Note: the PDK is modified. The flow below ran on ASAP7 with modified .lib files, in which the cells' delays, pin capacitances and power were randomly rescaled. The results are therefore not those of the original ASAP7. The other PDK files (.lef, .gds, wire RC) are unchanged.

==> src/rtl/tipi_link_master.sv <==
// tipi_link_master: Pi-side initiator for the TIPI register link.
// Serialises single RC/RD writes and TC/TD reads onto r_clk/r_le/r_dout/r_din.
module tipi_link_master #(
  parameter int unsigned CLK_DIV = 4
) (
  input  logic       clk,
  input  logic       rst_n,
  input  logic       req_valid,
  output logic       req_ready,
  input  logic [1:0] req_reg,
  input  logic [7:0] req_data,
  output logic       rsp_valid,
  output logic [7:0] rsp_data,
  output logic       rsp_parity_err,
  output logic       busy,
  output logic       r_clk,
  output logic       r_rt,
  output logic       r_cd,
  output logic       r_le,
  output logic       r_dout,
  input  logic       r_din
);

  // state    | meaning
  // IDLE     | waiting for a request, req_ready high
  // WR_SHIFT | write periods 1-8, data bits out MSB first
  // WR_LATCH | write period 9, r_le strobe
  // WR_PAR   | write period 10, returned parity sampled
  // RD_LOAD  | read period 1, r_le makes the CPLD load its register
  // RD_SHIFT | read periods 2-9, data bits in MSB first
  // DONE     | one-cycle completion, rsp_valid high
  typedef enum logic [2:0] {
    IDLE, WR_SHIFT, WR_LATCH, WR_PAR, RD_LOAD, RD_SHIFT, DONE
  } state_t;

  localparam logic [7:0] DIV_LAST = 8'(CLK_DIV - 1);
  localparam logic [3:0] WR_LAST  = 4'd9;
  localparam logic [3:0] RD_LAST  = 4'd8;

  state_t     state_q, state_n;
  logic [7:0] div_q, div_n;
  logic [3:0] per_q, per_n;
  logic [7:0] data_q, data_n;
  logic [6:0] shreg_q, shreg_n;
  logic       clk_n, rt_n, cd_n, le_n, dout_n;
  logic       vld_n, perr_n;
  logic [7:0] rdata_n;
  logic       div_wrap, per_end;

  assign req_ready = (state_q == IDLE);
  assign busy      = ~req_ready;

  always_comb begin
    state_n = state_q;
    div_n   = div_q;
    per_n   = per_q;
    data_n  = data_q;
    shreg_n = shreg_q;
    clk_n   = r_clk;
    rt_n    = r_rt;
    cd_n    = r_cd;
    le_n    = r_le;
    dout_n  = r_dout;
    vld_n   = 1'b0;
    rdata_n = rsp_data;
    perr_n  = rsp_parity_err;

    div_wrap = (div_q == DIV_LAST);
    per_end  = r_clk && div_wrap;

    if (state_q != IDLE && state_q != DONE) begin
      div_n = div_wrap ? 8'd0 : div_q + 8'd1;
      if (div_wrap) clk_n = ~r_clk;
    end

    unique case (state_q)
      IDLE: begin
        if (req_valid) begin
          data_n  = req_data;
          rt_n    = req_reg[1];
          cd_n    = req_reg[0];
          per_n   = 4'd0;
          div_n   = 8'd0;
          clk_n   = 1'b0;
          shreg_n = 7'd0;
          if (req_reg[1]) begin
            state_n = RD_LOAD;
            le_n    = 1'b1;
            dout_n  = 1'b0;
          end else begin
            state_n = WR_SHIFT;
            le_n    = 1'b0;
            dout_n  = req_data[7];
          end
        end
      end
      WR_SHIFT: begin
        if (per_end) begin
          per_n = per_q + 4'd1;
          if (per_q == 4'd7) begin
            state_n = WR_LATCH;
            le_n    = 1'b1;
            dout_n  = 1'b0;
          end else begin
            // bit for the next period: index 7 - (per_q + 1)
            dout_n = data_q[3'd6 - per_q[2:0]];
          end
        end
      end
      WR_LATCH: begin
        if (per_end) begin
          per_n   = per_q + 4'd1;
          state_n = WR_PAR;
          le_n    = 1'b0;
        end
      end
      WR_PAR: begin
        if (per_end && per_q == WR_LAST) begin
          state_n = DONE;
          vld_n   = 1'b1;
          rdata_n = data_q;
          perr_n  = r_din ^ (^data_q);
          per_n   = 4'd0;
          div_n   = 8'd0;
          clk_n   = 1'b0;
          rt_n    = 1'b0;
          cd_n    = 1'b0;
          le_n    = 1'b0;
          dout_n  = 1'b0;
        end
      end
      RD_LOAD: begin
        if (per_end) begin
          per_n   = per_q + 4'd1;
          state_n = RD_SHIFT;
          le_n    = 1'b0;
        end
      end
      RD_SHIFT: begin
        if (per_end) begin
          per_n   = per_q + 4'd1;
          shreg_n = {shreg_q[5:0], r_din};
          if (per_q == RD_LAST) begin
            state_n = DONE;
            vld_n   = 1'b1;
            rdata_n = {shreg_q, r_din};
            perr_n  = 1'b0;
            per_n   = 4'd0;
            div_n   = 8'd0;
            clk_n   = 1'b0;
            rt_n    = 1'b0;
            cd_n    = 1'b0;
            le_n    = 1'b0;
            dout_n  = 1'b0;
          end
        end
      end
      DONE: begin
        state_n = IDLE;
      end
      default: begin
        state_n = IDLE;
      end
    endcase
  end

  always_ff @(posedge clk or negedge rst_n) begin
    if (!rst_n) begin
      state_q        <= IDLE;
      div_q          <= 8'd0;
      per_q          <= 4'd0;
      data_q         <= 8'd0;
      shreg_q        <= 7'd0;
      r_clk          <= 1'b0;
      r_rt           <= 1'b0;
      r_cd           <= 1'b0;
      r_le           <= 1'b0;
      r_dout         <= 1'b0;
      rsp_valid      <= 1'b0;
      rsp_data       <= 8'd0;
      rsp_parity_err <= 1'b0;
    end else begin
      state_q        <= state_n;
      div_q          <= div_n;
      per_q          <= per_n;
      data_q         <= data_n;
      shreg_q        <= shreg_n;
      r_clk          <= clk_n;
      r_rt           <= rt_n;
      r_cd           <= cd_n;
      r_le           <= le_n;
      r_dout         <= dout_n;
      rsp_valid      <= vld_n;
      rsp_data       <= rdata_n;
      rsp_parity_err <= perr_n;
    end
  end

endmodule

==> config.mk <==
export PLATFORM = asap7
export DESIGN_NAME = tipi_link_master
export DESIGN_NICKNAME = d
export VERILOG_FILES = /design/src/rtl/tipi_link_master.sv
export SDC_FILE = /design/constraint.sdc
export NUM_CORES = 1
export LEC_CHECK = 0
export ABC_AREA = 1
export BC_NLDM_LIB_FILES = /design/modified/asap7sc7p5t_AO_RVT_FF_nldm_211120.lib /design/modified/asap7sc7p5t_INVBUF_RVT_FF_nldm_220122.lib /design/modified/asap7sc7p5t_OA_RVT_FF_nldm_211120.lib /design/modified/asap7sc7p5t_SIMPLE_RVT_FF_nldm_211120.lib /design/modified/asap7sc7p5t_SEQ_RVT_FF_nldm_220123.lib
export BUFFER_PORTS_ARGS = -buffer_cell BUFx2_ASAP7_75t_R
export CAP_MARGIN = 30
export CELL_PAD_IN_SITES_DETAIL_PLACEMENT = 1
export CELL_PAD_IN_SITES_GLOBAL_PLACEMENT = 1
export CORE_AREA = 1 1 11.2 11.4
export CORNER = BC
export CTS_BUF_LIST = BUFx4_ASAP7_75t_R BUFx8_ASAP7_75t_R BUFx16f_ASAP7_75t_R
export DETAILED_ROUTE_END_ITERATION = 10
export DIE_AREA = 0 0 12.2 12.4
export HOLD_SLACK_MARGIN = 6.0
export PLACE_DENSITY = 0.87
export SLEW_MARGIN = 20
export SYNTH_ARGS = -nofsm -noshare
export SYNTH_HDL_FRONTEND = slang
export SYNTH_SLANG_ARGS = --single-unit
==> constraint.sdc <==
# times in ps, capacitances in fF
create_clock -name clk -period 220 [get_ports clk]
set_input_delay 66 -clock clk [delete_from_list [all_inputs] [get_ports clk]]
set_output_delay 66 -clock clk [all_outputs]
set_load 2 [all_outputs]
==> asap7_excerpts/config.mk <==
# Some lines of asap7/config.mk
# A value set with ?= is a default, which the design's own settings replace.
export DONT_USE_CELLS          = *x1p*_ASAP7* *xp*_ASAP7*
export DONT_USE_CELLS          += SDF* ICG*
export IO_PLACER_H             ?= M4
export IO_PLACER_V             ?= M5
export PLACE_DENSITY ?= 0.60
export MIN_ROUTING_LAYER       ?= M2
export MIN_CLK_ROUTING_LAYER   ?= M4
export MAX_ROUTING_LAYER       ?= M7
==> asap7_excerpts/tech.lef <==
# Some lines of asap7/lef/asap7_tech_1x_201209.lef
LAYER M1
  TYPE ROUTING ;
  DIRECTION VERTICAL ;
  PITCH 0.036 ;
  WIDTH 0.018 ;
END M1
LAYER M2
  TYPE ROUTING ;
  DIRECTION HORIZONTAL ;
  WIDTH 0.018 ;
  PITCH 0.045 0.036 ;
END M2
LAYER M3
  TYPE ROUTING ;
  DIRECTION VERTICAL ;
  PITCH 0.036 ;
  WIDTH 0.018 ;
END M3
LAYER M4
  TYPE ROUTING ;
  DIRECTION HORIZONTAL ;
  PITCH 0.048 ;
  WIDTH 0.024 ;
END M4
LAYER M5
  TYPE ROUTING ;
  DIRECTION VERTICAL ;
  PITCH 0.048 ;
  WIDTH 0.024 ;
END M5
LAYER M6
  TYPE ROUTING ;
  DIRECTION HORIZONTAL ;
  PITCH 0.064 ;
  WIDTH 0.032 ;
END M6
LAYER M7
  TYPE ROUTING ;
  DIRECTION VERTICAL ;
  PITCH 0.064 ;
  WIDTH 0.032 ;
  TYPE ROUTING ;
  DIRECTION VERTICAL ;
END M7
# Some lines of asap7/lef/asap7sc7p5t_28_R_1x_220121a.lef
SITE asap7sc7p5t
  CLASS CORE ;
  SIZE 0.054 BY 0.270 ;
END asap7sc7p5t
==> asap7_excerpts/setRC.tcl <==
# Some lines of asap7/setRC.tcl
# kohm/um and fF/um, for estimates until the routed wires are extracted.
set_layer_rc -layer M2 -resistance 4.62311E-02 -capacitance 1.84542E-01
set_layer_rc -layer M3 -resistance 3.63251E-02 -capacitance 1.53955E-01
set_layer_rc -layer M4 -resistance 2.03083E-02 -capacitance 1.89434E-01
set_layer_rc -layer M5 -resistance 1.93005E-02 -capacitance 1.71593E-01
set_layer_rc -layer M6 -resistance 1.18619E-02 -capacitance 1.76146E-01
set_layer_rc -layer M7 -resistance 1.25311E-02 -capacitance 1.47030E-01
set_wire_rc -signal -resistance 3.23151E-02 -capacitance 1.73323E-01
set_wire_rc -clock -resistance 5.13971E-02 -capacitance 1.44549E-01
==> asap7_excerpts/modified/cells.lib <==
/* Modified .lib (not the original ASAP7 values) */
/* Excerpt of the modified library that the flow read. Cells: for some kinds of gate, the type with
   the most instances after synthesis of the first run. Some cells of the worst setup path after
   synthesis of the first run are included. Some of that path's arcs have their delay table, with
   only the index points near the path's slews and loads. Of an arc's conditions, only those that
   set its delay on the path are kept. The other tables are samples, cut to their first index
   points. Units and nominal conditions, the same in each file, are given once. Everything else is
   left out. */
/* /design/modified/asap7sc7p5t_AO_RVT_FF_nldm_211120.lib (modified) */
library (asap7sc7p5t_AO_RVT_FF_nldm_211120) {
  delay_model : table_lookup;
  capacitive_load_unit (1,ff);
  leakage_power_unit : "1pW";
  time_unit : "1ps";
  voltage_unit : "1V";
  nom_voltage : 0.77;
  lu_table_template (delay_template_7x7_x1) {
    variable_1 : input_net_transition;
    variable_2 : total_output_net_capacitance;
  }
  cell (AO21x1_ASAP7_75t_R) {
    area : 0.08748;
    leakage_power () {
      value : 86.936;
    }
    pin (Y) {
      direction : output;
      function : "(A1 * A2) + (B)";
    }
    pin (A1) {
      direction : input;
      capacitance : 0.80601;
    }
    pin (A2) {
      direction : input;
      capacitance : 0.824425;
    }
    pin (B) {
      direction : input;
      capacitance : 0.824802;
    }
  }
  cell (AOI21x1_ASAP7_75t_R) {
    area : 0.11664;
    pin (Y) {
      direction : output;
      function : "(!A1 * !B) + (!A2 * !B)";
      timing () {
        related_pin : "B";
        timing_sense : negative_unate;
        timing_type : combinational;
        when : "(A1 * !A2)";
        cell_fall (delay_template_7x7_x1) {
          index_1 ("10, 20");
          index_2 ("2.88, 5.76, 11.52");
          values ( \
            "8.74014, 12.936, 21.0739", \
            "11.0695, 15.4556, 23.6233" \
          );
        }
      }
    }
    pin (A1) {
      direction : input;
      capacitance : 1.61173;
    }
    pin (A2) {
      direction : input;
      capacitance : 1.4167;
    }
    pin (B) {
      direction : input;
      capacitance : 1.61411;
    }
  }
}
/* /design/modified/asap7sc7p5t_INVBUF_RVT_FF_nldm_220122.lib (modified) */
library (asap7sc7p5t_INVBUF_RVT_FF_nldm_211120) {
  lu_table_template (delay_template_7x7_x1) {
    variable_1 : input_net_transition;
    variable_2 : total_output_net_capacitance;
  }
  power_lut_template (power_template_7x7_x1) {
    variable_1 : input_transition_time;
    variable_2 : total_output_net_capacitance;
  }
  cell (BUFx12f_ASAP7_75t_R) {
    area : 0.26244;
    pin (Y) {
      direction : output;
      function : "A";
      timing () {
        related_pin : "A";
        timing_sense : positive_unate;
        timing_type : combinational;
        cell_fall (delay_template_7x7_x1) {
          index_1 ("20, 40");
          index_2 ("11.52, 23.04");
          values ( \
            "22.5379, 26.1124", \
            "27.9223, 31.6151" \
          );
        }
      }
    }
    pin (A) {
      direction : input;
      capacitance : 3.46033;
    }
  }
  cell (BUFx3_ASAP7_75t_R) {
    area : 0.08748;
    leakage_power () {
      value : 127.856;
    }
    pin (Y) {
      direction : output;
      function : "A";
    }
    pin (A) {
      direction : input;
      capacitance : 0.922372;
    }
  }
  cell (INVx1_ASAP7_75t_R) {
    area : 0.04374;
    leakage_power () {
      value : 18.9174;
    }
    pin (Y) {
      direction : output;
      function : "!A";
      internal_power () {
        related_pin : "A";
        rise_power (power_template_7x7_x1) {
          index_1 ("5, 10");
          index_2 ("0.72, 1.44");
          values ( \
            "0.209193, 0.215449", \
            "0.201417, 0.205182" \
          );
        }
      }
    }
    pin (A) {
      direction : input;
      capacitance : 0.977714;
    }
  }
  cell (INVx3_ASAP7_75t_R) {
    area : 0.0729;
    pin (Y) {
      direction : output;
      function : "!A";
      timing () {
        related_pin : "A";
        timing_sense : negative_unate;
        timing_type : combinational;
        cell_fall (delay_template_7x7_x1) {
          index_1 ("40, 80");
          index_2 ("2.88, 5.76");
          values ( \
            "7.57492, 10.8498", \
            "9.47255, 13.8577" \
          );
        }
      }
    }
    pin (A) {
      direction : input;
      capacitance : 2.80201;
    }
  }
}
/* /design/modified/asap7sc7p5t_OA_RVT_FF_nldm_211120.lib (modified) */
library (asap7sc7p5t_OA_RVT_FF_nldm_211120) {
  lu_table_template (delay_template_7x7_x1) {
    variable_1 : input_net_transition;
    variable_2 : total_output_net_capacitance;
  }
  cell (OAI21x1_ASAP7_75t_R) {
    area : 0.11664;
    leakage_power () {
      value : 65.9337;
    }
    pin (Y) {
      direction : output;
      function : "(!A1 * !A2) + (!B)";
      timing () {
        related_pin : "A1";
        timing_sense : negative_unate;
        timing_type : combinational;
        cell_rise (delay_template_7x7_x1) {
          index_1 ("5, 10");
          index_2 ("0.72, 1.44");
          values ( \
            "9.53012, 11.925", \
            "11.4119, 13.7692" \
          );
        }
      }
    }
    pin (A1) {
      direction : input;
      capacitance : 1.44988;
    }
    pin (A2) {
      direction : input;
      capacitance : 1.26234;
    }
    pin (B) {
      direction : input;
      capacitance : 1.6133;
    }
  }
}
/* /design/modified/asap7sc7p5t_SIMPLE_RVT_FF_nldm_211120.lib (modified) */
library (asap7sc7p5t_SIMPLE_RVT_FF_nldm_250407) {
  lu_table_template (delay_template_7x7) {
    variable_1 : input_net_transition;
    variable_2 : total_output_net_capacitance;
  }
  power_lut_template (power_template_7x7) {
    variable_1 : input_transition_time;
    variable_2 : total_output_net_capacitance;
  }
  cell (AND2x4_ASAP7_75t_R) {
    area : 0.1458;
    pin (Y) {
      direction : output;
      function : "(A * B)";
      timing () {
        related_pin : "B";
        timing_sense : positive_unate;
        timing_type : combinational;
        cell_rise (delay_template_7x7) {
          index_1 ("20, 40");
          index_2 ("2.88, 5.76, 11.52");
          values ( \
            "20.0738, 22.8563, 27.6451", \
            "23.7935, 26.6149, 31.4881" \
          );
        }
      }
    }
    pin (A) {
      direction : input;
      capacitance : 1.59089;
    }
    pin (B) {
      direction : input;
      capacitance : 1.53309;
    }
  }
  cell (AND3x1_ASAP7_75t_R) {
    area : 0.08748;
    cell_leakage_power : 67.0616;
    leakage_power () {
      value : 67.0616;
    }
    pin (Y) {
      direction : output;
      function : "(A * B * C)";
    }
    pin (A) {
      direction : input;
      capacitance : 0.921184;
    }
    pin (B) {
      direction : input;
      capacitance : 0.86355;
    }
    pin (C) {
      direction : input;
      capacitance : 0.910038;
    }
  }
  cell (MAJx2_ASAP7_75t_R) {
    area : 0.13122;
    cell_leakage_power : 136.354;
    leakage_power () {
      value : 136.354;
    }
    pin (Y) {
      direction : output;
      function : "(A * B) + (A * C) + (B * C)";
      timing () {
        related_pin : "A";
        timing_sense : positive_unate;
        timing_type : combinational;
        cell_rise (delay_template_7x7) {
          index_1 ("5, 10");
          index_2 ("1.44, 2.88, 5.76");
          values ( \
            "16.7458, 19.3366, 23.7687", \
            "18.2012, 20.788, 25.2093" \
          );
        }
      }
    }
    pin (A) {
      direction : input;
      capacitance : 0.858116;
    }
    pin (B) {
      direction : input;
      capacitance : 1.62591;
    }
    pin (C) {
      direction : input;
      capacitance : 1.40018;
    }
  }
  cell (NAND2x1_ASAP7_75t_R) {
    area : 0.08748;
    cell_leakage_power : 41.623;
    leakage_power () {
      value : 41.623;
    }
    pin (Y) {
      direction : output;
      function : "(!A) + (!B)";
      internal_power () {
        related_pin : "B";
        rise_power (power_template_7x7) {
          index_1 ("5, 10, 20");
          index_2 ("0.72, 1.44");
          values ( \
            "0.352229, 0.3851", \
            "0.321254, 0.349773", \
            "0.310303, 0.327364" \
          );
        }
      }
    }
    pin (A) {
      direction : input;
      capacitance : 1.33794;
    }
    pin (B) {
      direction : input;
      capacitance : 1.33988;
    }
  }
  cell (NAND2x2_ASAP7_75t_R) {
    area : 0.1458;
    pin (Y) {
      direction : output;
      function : "(!A) + (!B)";
      timing () {
        related_pin : "A";
        timing_sense : negative_unate;
        timing_type : combinational;
        cell_rise (delay_template_7x7) {
          index_1 ("5, 10, 20");
          index_2 ("5.76, 11.52, 23.04");
          values ( \
            "10.3636, 16.2158, 27.8361", \
            "11.6431, 17.5133, 29.1484", \
            "14.2628, 20.1514, 31.809" \
          );
        }
      }
    }
    pin (A) {
      direction : input;
      capacitance : 2.60287;
    }
    pin (B) {
      direction : input;
      capacitance : 2.75498;
    }
  }
  cell (NOR2x1_ASAP7_75t_R) {
    area : 0.08748;
    cell_leakage_power : 42.2031;
    leakage_power () {
      value : 42.2031;
    }
    pin (Y) {
      direction : output;
      function : "(!A * !B)";
      timing () {
        related_pin : "A";
        timing_sense : negative_unate;
        timing_type : combinational;
        cell_rise (delay_template_7x7) {
          index_1 ("5, 10, 20");
          index_2 ("0.72, 1.44");
          values ( \
            "7.13901, 9.12662", \
            "8.42133, 10.4724", \
            "10.0734, 12.5188" \
          );
        }
      }
    }
    pin (A) {
      direction : input;
      capacitance : 1.39448;
    }
    pin (B) {
      direction : input;
      capacitance : 1.41336;
    }
  }
  cell (OR2x2_ASAP7_75t_R) {
    area : 0.08748;
    cell_leakage_power : 99.3231;
    leakage_power () {
      value : 99.3231;
    }
    pin (Y) {
      direction : output;
      function : "(A) + (B)";
    }
    pin (A) {
      direction : input;
      capacitance : 0.826731;
    }
    pin (B) {
      direction : input;
      capacitance : 0.82374;
    }
  }
  cell (OR3x1_ASAP7_75t_R) {
    area : 0.08748;
    pin (Y) {
      direction : output;
      function : "(A) + (B) + (C)";
      timing () {
        related_pin : "A";
        timing_sense : positive_unate;
        timing_type : combinational;
        cell_fall (delay_template_7x7) {
          index_1 ("10, 20");
          index_2 ("1.44, 2.88");
          values ( \
            "15.0319, 17.971", \
            "16.9959, 19.9351" \
          );
        }
      }
    }
    pin (A) {
      direction : input;
      capacitance : 0.941321;
    }
    pin (B) {
      direction : input;
      capacitance : 0.882989;
    }
    pin (C) {
      direction : input;
      capacitance : 0.930626;
    }
  }
  cell (TIEHIx1_ASAP7_75t_R) {
    area : 0.04374;
    cell_leakage_power : 0.709174;
    leakage_power () {
      value : 0.709174;
    }
    pin (H) {
      direction : output;
      function : "1";
    }
  }
  cell (XOR2x2_ASAP7_75t_R) {
    area : 0.16038;
    cell_leakage_power : 111.981;
    leakage_power () {
      value : 111.981;
    }
    pin (Y) {
      direction : output;
      function : "(A * !B) + (!A * B)";
      timing () {
        related_pin : "A";
        timing_sense : non_unate;
        timing_type : combinational;
        cell_rise (delay_template_7x7) {
          index_1 ("5, 10");
          index_2 ("1.44, 2.88");
          values ( \
            "18.3073, 20.3562", \
            "19.4702, 21.5224" \
          );
        }
      }
    }
    pin (A) {
      direction : input;
      capacitance : 1.06553;
    }
    pin (B) {
      direction : input;
      capacitance : 1.15746;
    }
  }
}
/* /design/modified/asap7sc7p5t_SEQ_RVT_FF_nldm_220123.lib (modified) */
library (asap7sc7p5t_SEQ_RVT_FF_nldm_220123) {
  lu_table_template (delay_template_7x7) {
    variable_1 : input_net_transition;
    variable_2 : total_output_net_capacitance;
  }
  power_lut_template (passive_power_template_7x1) {
    variable_1 : input_transition_time;
  }
  cell (DFFASRHQNx1_ASAP7_75t_R) {
    area : 0.37908;
    leakage_power () {
      value : 101.056;
    }
    pin (QN) {
      direction : output;
      function : "IQN";
      timing () {
        related_pin : "CLK";
        timing_sense : non_unate;
        timing_type : rising_edge;
        cell_rise (delay_template_7x7) {
          index_1 ("5, 10");
          index_2 ("5.76, 11.52");
          values ( \
            "61.5817, 79.691", \
            "63.2603, 81.4103" \
          );
        }
      }
    }
    pin (CLK) {
      direction : input;
      capacitance : 0.62894;
      internal_power () {
        when : "(!D * !RESETN * !SETN * !QN)";
        rise_power (passive_power_template_7x1) {
          index_1 ("5, 10, 20");
          values ( \
            "0.511785, 0.50438, 0.497207" \
          );
        }
      }
    }
    pin (D) {
      direction : input;
      capacitance : 0.779286;
    }
    pin (RESETN) {
      direction : input;
      capacitance : 1.00364;
    }
    pin (SETN) {
      direction : input;
      capacitance : 1.45558;
    }
    ff (IQN,IQNN) {
      clear : "!SETN";
      clocked_on : "CLK";
      next_state : "!D";
      preset : "!RESETN";
    }
  }
}
(results with the modified .lib)
**Cells and area after synthesis of the first run, for the excerpt's cell types**

Cells by type:

| cell | number | area (um^2) |
|---|---|---|
| NAND2x1 | 60 | 5.249 |
| INVx1 | 54 | 2.362 |
| DFFASRHQNx1 | 45 | 17.059 |
| NOR2x1 | 19 | 1.662 |
| AO21x1 | 17 | 1.487 |
| OAI21x1 | 15 | 1.750 |
| XOR2x2 | 14 | 2.245 |
| OR2x2 | 12 | 1.050 |
| AOI21x1 | 11 | 1.283 |
| NAND2x2 | 7 | 1.021 |
| BUFx3 | 4 | 0.350 |
| OR3x1 | 4 | 0.350 |
| AND3x1 | 3 | 0.262 |
| BUFx12f | 2 | 0.525 |
| AND2x4 | 2 | 0.292 |
| INVx3 | 2 | 0.146 |
| MAJx2 | 1 | 0.131 |
| TIEHIx1 | 1 | 0.044 |
| other types (19) | 52 | 7.480 |
| total | 325 | 44.746 |

**Slew, load and delay along the worst setup path after synthesis of the first run**

No wires, ideal clock.

- Kind: reg2reg
- Launch clock arrival: 0.0 ps

Arc by arc:

| cell | arc | edge in and out | slew at the input (ps) | fanout | load capacitance (fF) | cell delay (ps) | output arrival (ps) |
|---|---|---|---|---|---|---|---|
| DFFASRHQNx1 | CLK->QN | rise->rise | 0.0 | 6 | 9.41 | 71.4 | 71.4 |
| INVx3 | A->Y | rise->fall | 70.9 | 5 | 4.72 | 11.7 | 83.0 |
| OR3x1 | A->Y | fall->fall | 15.5 | 1 | 1.77 | 16.8 | 99.8 |
| BUFx6f | A->Y | fall->fall | 10.0 | 7 | 10.01 | 20.6 | 120.4 |
| AOI21x1 | B->Y | fall->rise | 14.4 | 2 | 2.99 | 13.3 | 133.7 |
| AOI21x1 | B->Y | rise->fall | 19.1 | 2 | 6.21 | 15.9 | 149.6 |
| BUFx12f | A->Y | fall->fall | 27.2 | 10 | 16.38 | 26.0 | 175.6 |
| NAND2x2 | A->Y | fall->rise | 14.9 | 6 | 12.88 | 20.2 | 195.8 |
| AND2x4 | B->Y | rise->rise | 33.6 | 1 | 0.78 | 20.6 | 216.3 |

- Arrival time: 216.3 ps
- Required time: 203.9 ps
- Setup slack: -12.4 ps

(results with the modified .lib)
==> results of run 1 <==
==> logic make-up after synthesis <==
group	after synthesis	share of synthesized area, %
simple gates	132	30.2
buf+inv	70	9.19
compound gates	59	16.0
flops	45	38.1
xor+xnor	17	6.09
fa+ha+maj	1	0.293
other cells	1	0.0978
==> worst paths after layout <==
kind	start	cells past startpoint	slack (ps)	end
max reg2reg	state_q[1]	9	-10	r_clk
min in group clk	req_data[3]	2	17	data_q[3]
min	rst_n	1	15	div_q[1]
min reg2reg	r_rt	1	44	r_rt
max	state_q[1]	5	-21	req_ready
max in group asynchronous	rst_n	2	138	data_q[4]
==> sequential cells by signal, summed over array words and instances (netlist names) <==
name            cells
r_le                1
shreg_q             7
rsp_parity_err      1
data_q              8
per_q               4
state_q             3
r_dout              1
rsp_data            8
r_clk               1
rsp_valid           1
r_rt                1
r_cd                1
div_q               8
==> power groups by stage <==
| stage | Combinational (mW) | Clock [mW] | Sequential [mW] |
|---|---|---|---|
| 2_1_floorplan | 1.74 | 0 | 0.737 |
| 3_3_place_gp | 2.01 | 0 | 0.740 |
| 3_5_place_dp | 2.03 | 0 | 0.743 |
| 4_1_cts | 2.25 | 0.255 | 0.720 |
| 5_1_grt | 2.56 | 0.264 | 0.728 |
| 6_report | 2.48 | 0.254 | 0.720 |
==> cell type report <==
class | instances | area, µm²
sequential | 45 | 17.1
clock buffer | 6 | 0.612
tap | 76 | 2.22
timing repair buffer | 83 | 7.64
tie | 45 | 1.97
fill | 758 | 47.0
clock inverter | 2 | 0.160
inverter | 60 | 2.83
multi-input combinational | 211 | 24.6
==> synthesized netlist by cell type (all sizes together) (4+ instances only) <==
master,number
OR3,6
NAND3,10
OAI22,7
OAI21,15
AO21,17
NOR2,26
INV,60
OR2,12
NAND2,67
BUF,10
DFFASRHQN,45
AOI21,11
XOR2,14
OR4,4
==> layer usage <==
metal  up-vias  global-route usage, %  share of wire, %
M5           0                   2.21               2.9
M7           -                      0                 0
M1        1215                      -                 -
M2        1767                   15.9                33
M4          31                   1.58               6.8
M6           0                      0                 0
M3         165                   17.5                57
==> stage by stage <==
step | setup TNS, ps | utilization (%) | power [mW] | instance area, µm²
2_1_floorplan | -88.1 | - | 2.48 | 46.7
3_3_place_gp | 0 | 50.4 | 2.75 | 52.5
3_5_place_dp | -0.935 | 50.4 | 2.78 | 52.5
4_1_cts | -33.7 | 52.7 | 3.22 | 54.9
5_1_grt | -286 | 54.8 | 3.55 | 57.1
6_report | -165 | 54.8 | 3.46 | 57.1
==> what timing repair did <==
item	4_1_cts	5_1_grt
endpoints found under the setup margin	14	37
pin swaps	8	41
cloned	0	2
resized for setup	15	18
setup buffers	12	14
==> metrics, run 1 <==
outcome finished with violations; failing checks setup timing; Slew Viols, Final 0; final setup vio count 24; io pins 31; total grt overflow 0; Synth Register Bits 45; most frequent cells in the layout INVx1 (52), NAND2x1 (52), DFFASRHQNx1 (45), TIEHIx1 (45), BUFx3 (41); vias per cell around 6.0; DR WL M4 between 60 and 70 µm; peak supply drop 17.3 mV; ys async rst share 100%; synthesized cell area 44.7 µm²; Worst-Skew Late Latency 58 ps; antenna viol nets, final 0; Pint 2.02 mW; CTS sink count 45; CP cell instances NAND2x1, INVx2, NAND2x2, INVx3, BUFx6f; Die Y 12.4 µm; largest net degree at the start of global routing 19; DR iter-0 viols 55; I/O Buffers 30; Critical Path Fanout Max 4; unrepaired setup endpoints after global routing true; Diodes inserted 0; Ys Warns 1; Num CTS Buffers 5; critical path's top delay family flip-flops; Switching Fraction about two fifths; DR vias 3178; effective utilization at floorplan 43.0%; Hold Crit Class in -> async; CTS clk-pin slew, worst paths 28 ps; DRC 0; mean post-synth cell area 0.138 µm²; switching pwr 1.44 mW; CTS H-Tree Depth 2; CP bufs+invs 3; Final #Nets between 400 and 500; P&R area growth vs syn 27.7%; total track usage 7.69%; post-synthesis cell count 325; first-pass detailed-route iteration total 3; Clock Skew between 4 and 5 ps; clock power share 7.3%; clock tree from TritonCTS done; site row count 38; synth unique cells 37; CP startpoint kind register; routed length per instance 1.93 µm; Worst EP arrival 175 ps; Slew headroom between 70% and 80%; share of layout cells above drive strength 1 between 30 and 40%; core area 104 µm²; required time worst endpoint 154 ps; final wirelength between 1000 and 1500 µm; die area roughly 150 µm²; leakage power between 20 and 30 nW; M3 routed WL about 580 µm; WHS 15.3 ps; post-synth top area share 38.1%; Place WS -0.737 ps; pwr/cell area 60500 mW/mm²; clock buffer depth 2; final hold violations 0; M2 wire length 338 µm; Hold-fix buffers, CTS 0; Slowest cell on crit path DFFASRHQNx1; vias in the first global route 3118; min Tclk post-route 241 ps; Crit. End Element output pin; combinational group share of total power 71.8%; top post-synthesis cells by area DFFASRHQNx1 (38%), NAND2x1 (12%), INVx1 (5.3%); sequential fraction of the synthesis area a little under two fifths; max-cap violations 0; fin crit share 110%; Main synth FF type DFFASRHQNx1; Cells after DPL 493; slack of the critical path -20.9 ps; maximum clock rate 4150 MHz; Post-Layout Cell Count ~530; Die X approximately 12 µm; Setup CP Type reg -> out; RD Place Congestion 0.512; worst slew pin tran 83.7 ps; share of power burned in registers 20.8%; Final HPWL DP 702 µm; area leader, netlist DFFASRHQNx1; root buffer cell BUFx4; max incr delay on CP 58 ps; global-route wire length before repair 1490 µm
No activity file was read; power rests on OpenSTA's default activity.
==> run 2: changes to the inputs <==
SKIP_CTS_REPAIR_TIMING = 1   (was default)
(results with the modified .lib)
==> run 2 against run 1 <==
The run still ends with setup timing unresolved. Register-to-register slack got worse by 7 ps. Sequential share of layout area increased by 0.25 points. Combinational power decreased by 4%. First-iteration DRC count decreased by 33%. Critical path depth unchanged. Utilization decreased by 0.46 points. Critical endpoint unchanged. Wire length decreased by 5.3%. Non-clock buffer count decreased by 4. Clock-buffer cell count unchanged. Clock skew increased by 1.0 ps.
==> metrics, run 2 (synthesized netlist as in run 1, its figures left out) <==
M2 wire length 341 µm (+0.89%); outcome finished with violations; P&R area growth vs syn 26.6%; Final #Nets 462 (-0.65%); root buffer cell BUFx4; leakage power 24.7 nW (-2.3%); top sig layer M5; Die X 12.2 µm (unchanged); routed length per instance 1.84 µm (-4.8%); I/O Buffers 30 (unchanged); vias per cell 5.91 (-1.8%); io pins 31 (unchanged); Slowest cell on crit path DFFASRHQNx1; Clock Skew 5.48 ps (+1.04 ps); Hold Crit Class in -> async; largest net degree at the start of global routing 19 (unchanged); Diodes inserted 0 (unchanged); Slew headroom 73.2% (-0.68 points); global-route wire length before repair 1420 µm (-4.5%); min Tclk post-route 256 ps (+15.4 ps); fin crit share 117% (+7.0 points); max-cap violations 0 (unchanged); CTS H-Tree Depth 2 (unchanged); most frequent cells in the layout NAND2x1 (54), INVx1 (52), DFFASRHQNx1 (45), TIEHIx1 (45), BUFx3 (38); DRC 0 (unchanged); Crit. End Element output pin; Worst EP arrival 190 ps (+15 ps); DR vias 3103 (-2.4%); vias in the first global route 3013 (-3.4%); final setup vio count 42 (+75%); Critical Path Fanout Max 5 (+1); site row count 38 (unchanged); CP startpoint kind register; antenna viol nets, final 0 (unchanged); core area 104 µm² (unchanged); total track usage 7.29% (-0.40 points); unrepaired setup endpoints after global routing true; Slew Viols, Final 0 (unchanged); failing checks setup timing; peak supply drop 18.2 mV (+5.1%); Final HPWL DP 702 µm (unchanged); first-pass detailed-route iteration total 4 (+1); share of layout cells above drive strength 1 36.5% (-1.1 points); final hold violations 0 (unchanged); Place WS -0.737 ps (unchanged); die area 151 µm² (unchanged); Final Power 3.36 mW (-2.9%); CP cell instances NAND2x1, INVx2, NAND2x2, INVx3, BUFx6f; Num CTS Buffers 5 (unchanged); critical path's top delay family flip-flops; worst slew pin tran 85.9 ps (+2.17 ps); maximum clock rate 3900 MHz (-6.0%); clock tree from TritonCTS done; Die Y 12.4 µm (unchanged); RD Place Congestion 0.512 (unchanged); Setup CP Type reg -> out; CP bufs+invs 3 (unchanged); commonest non-fill, non-tap cell in the layout NAND2x1; Worst-Skew Late Latency 58 ps (about the same); WHS 16.9 ps (+1.55 ps); Final TNS setup -462 ps (-296 ps); total grt overflow 0 (unchanged); clock buffer depth 2 (unchanged); pwr/cell area 59300 mW/mm² (-2.1%); Largest regs data_q (8), div_q (8), rsp_data (8); slack of the critical path -36.3 ps (-15.4 ps); CTS sink count 45 (unchanged); M3 routed WL 542 µm (-6.6%); max incr delay on CP 65 ps (+7 ps); final wirelength 965 µm (-5.3%); DR iter-0 viols 37 (-33%); effective utilization at floorplan 43.0% (unchanged); DR WL M4 53 µm (-23%); CTS clk-pin slew, worst paths 29 ps (about the same); required time worst endpoint 154 ps (about the same)
==> run 2: cell count changes in the layout (fill, tap and decap cells not counted), sizes merged <==
cell   previous run  this run
BUF              89        85
NAND2            69        70
==> run 2: report_power, final <==
part	switching, mW	internal (mW)	total (mW)
clock network	0.130	0.124	0.254
logic	1.18	1.20	2.38
registers	0.103	0.622	0.725
total	1.41	1.95	3.36
==> run 2: metrics by stage <==
| stage | cell area, µm² | utilization (%) | std cells |
|---|---|---|---|
| 6_report | 56.6 | 54.4 | 525 |
| 5_1_grt | 56.6 | 54.4 | 525 |
| 3_3_place_gp | 52.5 | 50.4 | 493 |
| 4_1_cts | 53.3 | 51.1 | 501 |
| 3_5_place_dp | 52.5 | 50.4 | 493 |
| 2_1_floorplan | 46.7 | - | 369 |
==> run 2: metal layers <==
| metal | global-route usage (%) | vias to the layer above |
|---|---|---|
| M3 | 16.3 | 141 |
| M1 | - | 1210 |
| M5 | 2.10 | 0 |
| M7 | 0 | - |
| M4 | 1.55 | 29 |
| M6 | 0 | 0 |
| M2 | 15.4 | 1723 |
==> run 2: area by class of cell <==
type,instances,area (µm²)
repair buffers,79,7.16
fillers,755,47.5
tie cells,45,1.97
flip-flops and latches,45,17.1
inverters,60,2.86
clock inverters,2,0.160
clock buffers,6,0.612
multi-input cells,212,24.6
well taps,76,2.22
==> run 2: path summary, 6_finish.rpt <==
path / start / to / slack [ps] / depth (start not counted)
max: state_q[1] / req_ready / -36 / 5
min: rst_n / div_q[1] / 17 / 1
max reg2reg: state_q[1] / per_q[1] / -17 / 9
min reg2reg: r_rt / r_rt / 44 / 1
max in group asynchronous: rst_n / data_q[4] / 137 / 2
min in group clk: req_data[3] / data_q[3] / 17 / 2
==> run 2: worst reg2reg max path, delay by kind of cell (launching register included) <==
kind,cells,stage delay [ps]
and+or+nand+nor,5,74
DFF,1,65
buffers and inverters,3,64
AOI/OAI and AO/OA,1,22
==> run 3: changes to the inputs <==
ABC_AREA = default   (was 1)
CORE_AREA = 1 1 10.8 11   (was 1 1 11.2 11.4)
DIE_AREA = 0 0 11.8 12   (was 0 0 12.2 12.4)
PLACE_DENSITY = 0.85   (was 0.87)
(results with the modified .lib)
==> run 3 against run 2 <==
The run still ends with setup timing unresolved. Combinational power shrank 99%. Final cell count shrank 6.3%. Critical path depth shrank 2. Clock-buffer cell count is the same. Wire length shrank 2.7%. Sequential share of layout area grew 1.9 points. Maximum frequency grew 0.18%. Synthesized area shrank 11%. Critical path type unchanged.
==> metrics, run 3 <==
Die Y 12 µm (-3.2%); CTS clk-pin slew, worst paths 29 ps (about the same); failing checks setup timing; Num CTS Buffers 5 (unchanged); Slowest cell on crit path DFFASRHQNx1; total grt overflow 0 (unchanged); critical path's top delay family flip-flops; min Tclk post-route 256 ps (-0.464 ps); most frequent cells after synthesis DFFASRHQNx1 (45), AO21x1 (32), INVx1 (28), NAND2x1 (28), NOR2x1 (16); Diodes inserted 0 (unchanged); Critical Path Fanout Max 3 (-2); top sig layer M5; clock tree from TritonCTS done; top post-synthesis cells by area DFFASRHQNx1 (43%), AO21x1 (7.0%), NAND2x1 (6.2%); CTS sink count 45 (unchanged); sequential fraction of the synthesis area 42.9% (+4.8 points); Cell Area, Placed 50.2 µm² (-4.3%); top-count cell post-synth DFFASRHQNx1; required time worst endpoint 154 ps (about the same); io pins 31 (unchanged); pwr/cell area 12800 mW/mm² (-78%); Cells after DPL 472 (-4.3%); vias per cell 6.21 (+5.1%); outcome finished with violations; root buffer cell BUFx4; share of layout cells above drive strength 1 42.1% (+5.6 points); Crit. End Element output pin; Final HPWL DP 707 µm (+0.76%); DR vias 3056 (-1.5%); Slew Viols, Final 0 (unchanged); final setup vio count 41 (-2.4%); Slew headroom 77.2% (+4.1 points); M3 routed WL 507 µm (-6.5%); leakage power 34.1 nW (+38%); fin crit share 116% (-0.21 points); Place WS -10.2 ps (-9.44 ps); effective utilization at floorplan 41.9% (-1.1 points); largest net degree at the start of global routing 22 (+3); Main synth FF type DFFASRHQNx1; Final Power 0.681 mW (-80%); die area 142 µm² (-6.4%); first-pass detailed-route iteration total 4 (unchanged); Ys Warns 1 (unchanged); final wirelength 939 µm (-2.7%); DRC 0 (unchanged); Final TNS setup -763 ps (-302 ps); global-route wire length before repair 1430 µm (+0.84%); maximum clock rate 3910 MHz (+0.18%); fin util 56.2% (+1.8 points); Post-Layout Cell Count 492 (-6.3%); antenna viol nets, final 0 (unchanged); CP startpoint kind register; unrepaired setup endpoints after global routing true; M2 wire length 342 µm (+0.29%); ys async rst share 100% (unchanged); CP bufs+invs 2 (-1); Synth Register Bits 45 (unchanged); DR WL M4 63 µm (+19%); WHS 13.6 ps (-3.34 ps); final-layout fill cell count 701 (-7.2%); post-synthesis cell count 285 (-12%); post-synth top area share 42.9% (+4.8 points); Clock Skew 5.85 ps (+0.366 ps); Largest regs data_q (8), div_q (8), rsp_data (8); site row count 36 (-5.3%); Hold Crit Class in -> async; Worst EP arrival 190 ps (about the same); clock buffer depth 2 (unchanged); slack of the critical path -35.9 ps (+0.464 ps); Final #Nets 433 (-6.3%); max-cap violations 0 (unchanged); CP cell instances AND3x4, BUFx6f, BUFx6f; Setup CP Type reg -> out; Worst-Skew Late Latency 58 ps (about the same); synth unique cells 36 (-2.7%); mean post-synth cell area 0.140 µm² (+1.3%); worst slew pin tran 72.9 ps (-13.0 ps); Finished Cell Area 53.4 µm² (-5.8%); total track usage 7.72% (+0.42 points); most frequent cells in the layout DFFASRHQNx1 (45), TIEHIx1 (45), BUFx3 (44); Die X 11.8 µm (-3.3%); core area 95.0 µm² (-8.8%); max incr delay on CP 62 ps (-4 ps); peak supply drop 4.86 mV (-73%); vias in the first global route 2940 (-2.4%); crit-path most repeated cell BUFx6f; area leader, netlist DFFASRHQNx1; RD Place Congestion 0.533 (+4.2%); CTS H-Tree Depth 2 (unchanged); synthesized cell area 39.8 µm² (-11%); I/O Buffers 30 (unchanged); DR iter-0 viols 51 (+38%); routed length per instance 1.91 µm (+3.8%); final hold violations 0 (unchanged); P&R area growth vs syn 34.2%
[run 3: area by class of cell]
class                           instances  area, µm²  area share [%]
Multi-Input combinational cell        196       20.6            38.5
Sequential cell                        45       17.1            32.0
Inverter                               31       1.44            2.70
Clock inverter                          2      0.160           0.301
Tie cell                               45       1.97            3.69
Clock buffer                            6      0.831            1.56
Tap cell                               72       2.10            3.93
Timing Repair Buffer                   95       9.24            17.3
[run 3: per-layer routing]
metal,global-route usage [%],vias up
M1,-,1177
M2,16.9,1733
M3,17.0,123
M6,0,0
M7,0,-
M5,1.86,0
M4,1.52,23
[run 3: power breakdown]
part	switching [mW]	internal (mW)	leakage (nW)
combinational	0.0214	0.0123	30.6
clock	0.135	0.177	0.759
sequential	0.000578	0.335	2.78
[run 3: kinds of logic (layout without fill, tap and decap cells)]
logic type	count (synthesis)	count (layout)	share of synthesized area (%)
and+or+nand+nor	105	105	24.8
AOI/OAI and AO/OA	77	78	19.9
DFF	45	45	42.9
buffers and inverters	44	134	7.11
xor gates and xnor gates	12	12	4.84
adders and majority gates	1	1	0.330
other	1	45	0.110
[run 3: final timing paths]
check,start,to,slack [ps],cells past startpoint
worst min register to register,r_rt,r_rt,44,1
min in group clk,req_data[1],data_q[1],17,2
max in group asynchronous,rst_n,data_q[5],144,2
worst max-delay path,state_q[0],req_ready,-36,3
worst max register to register,state_q[2],per_q[1],-32,8
worst min-delay path,rst_n,data_q[0],14,1
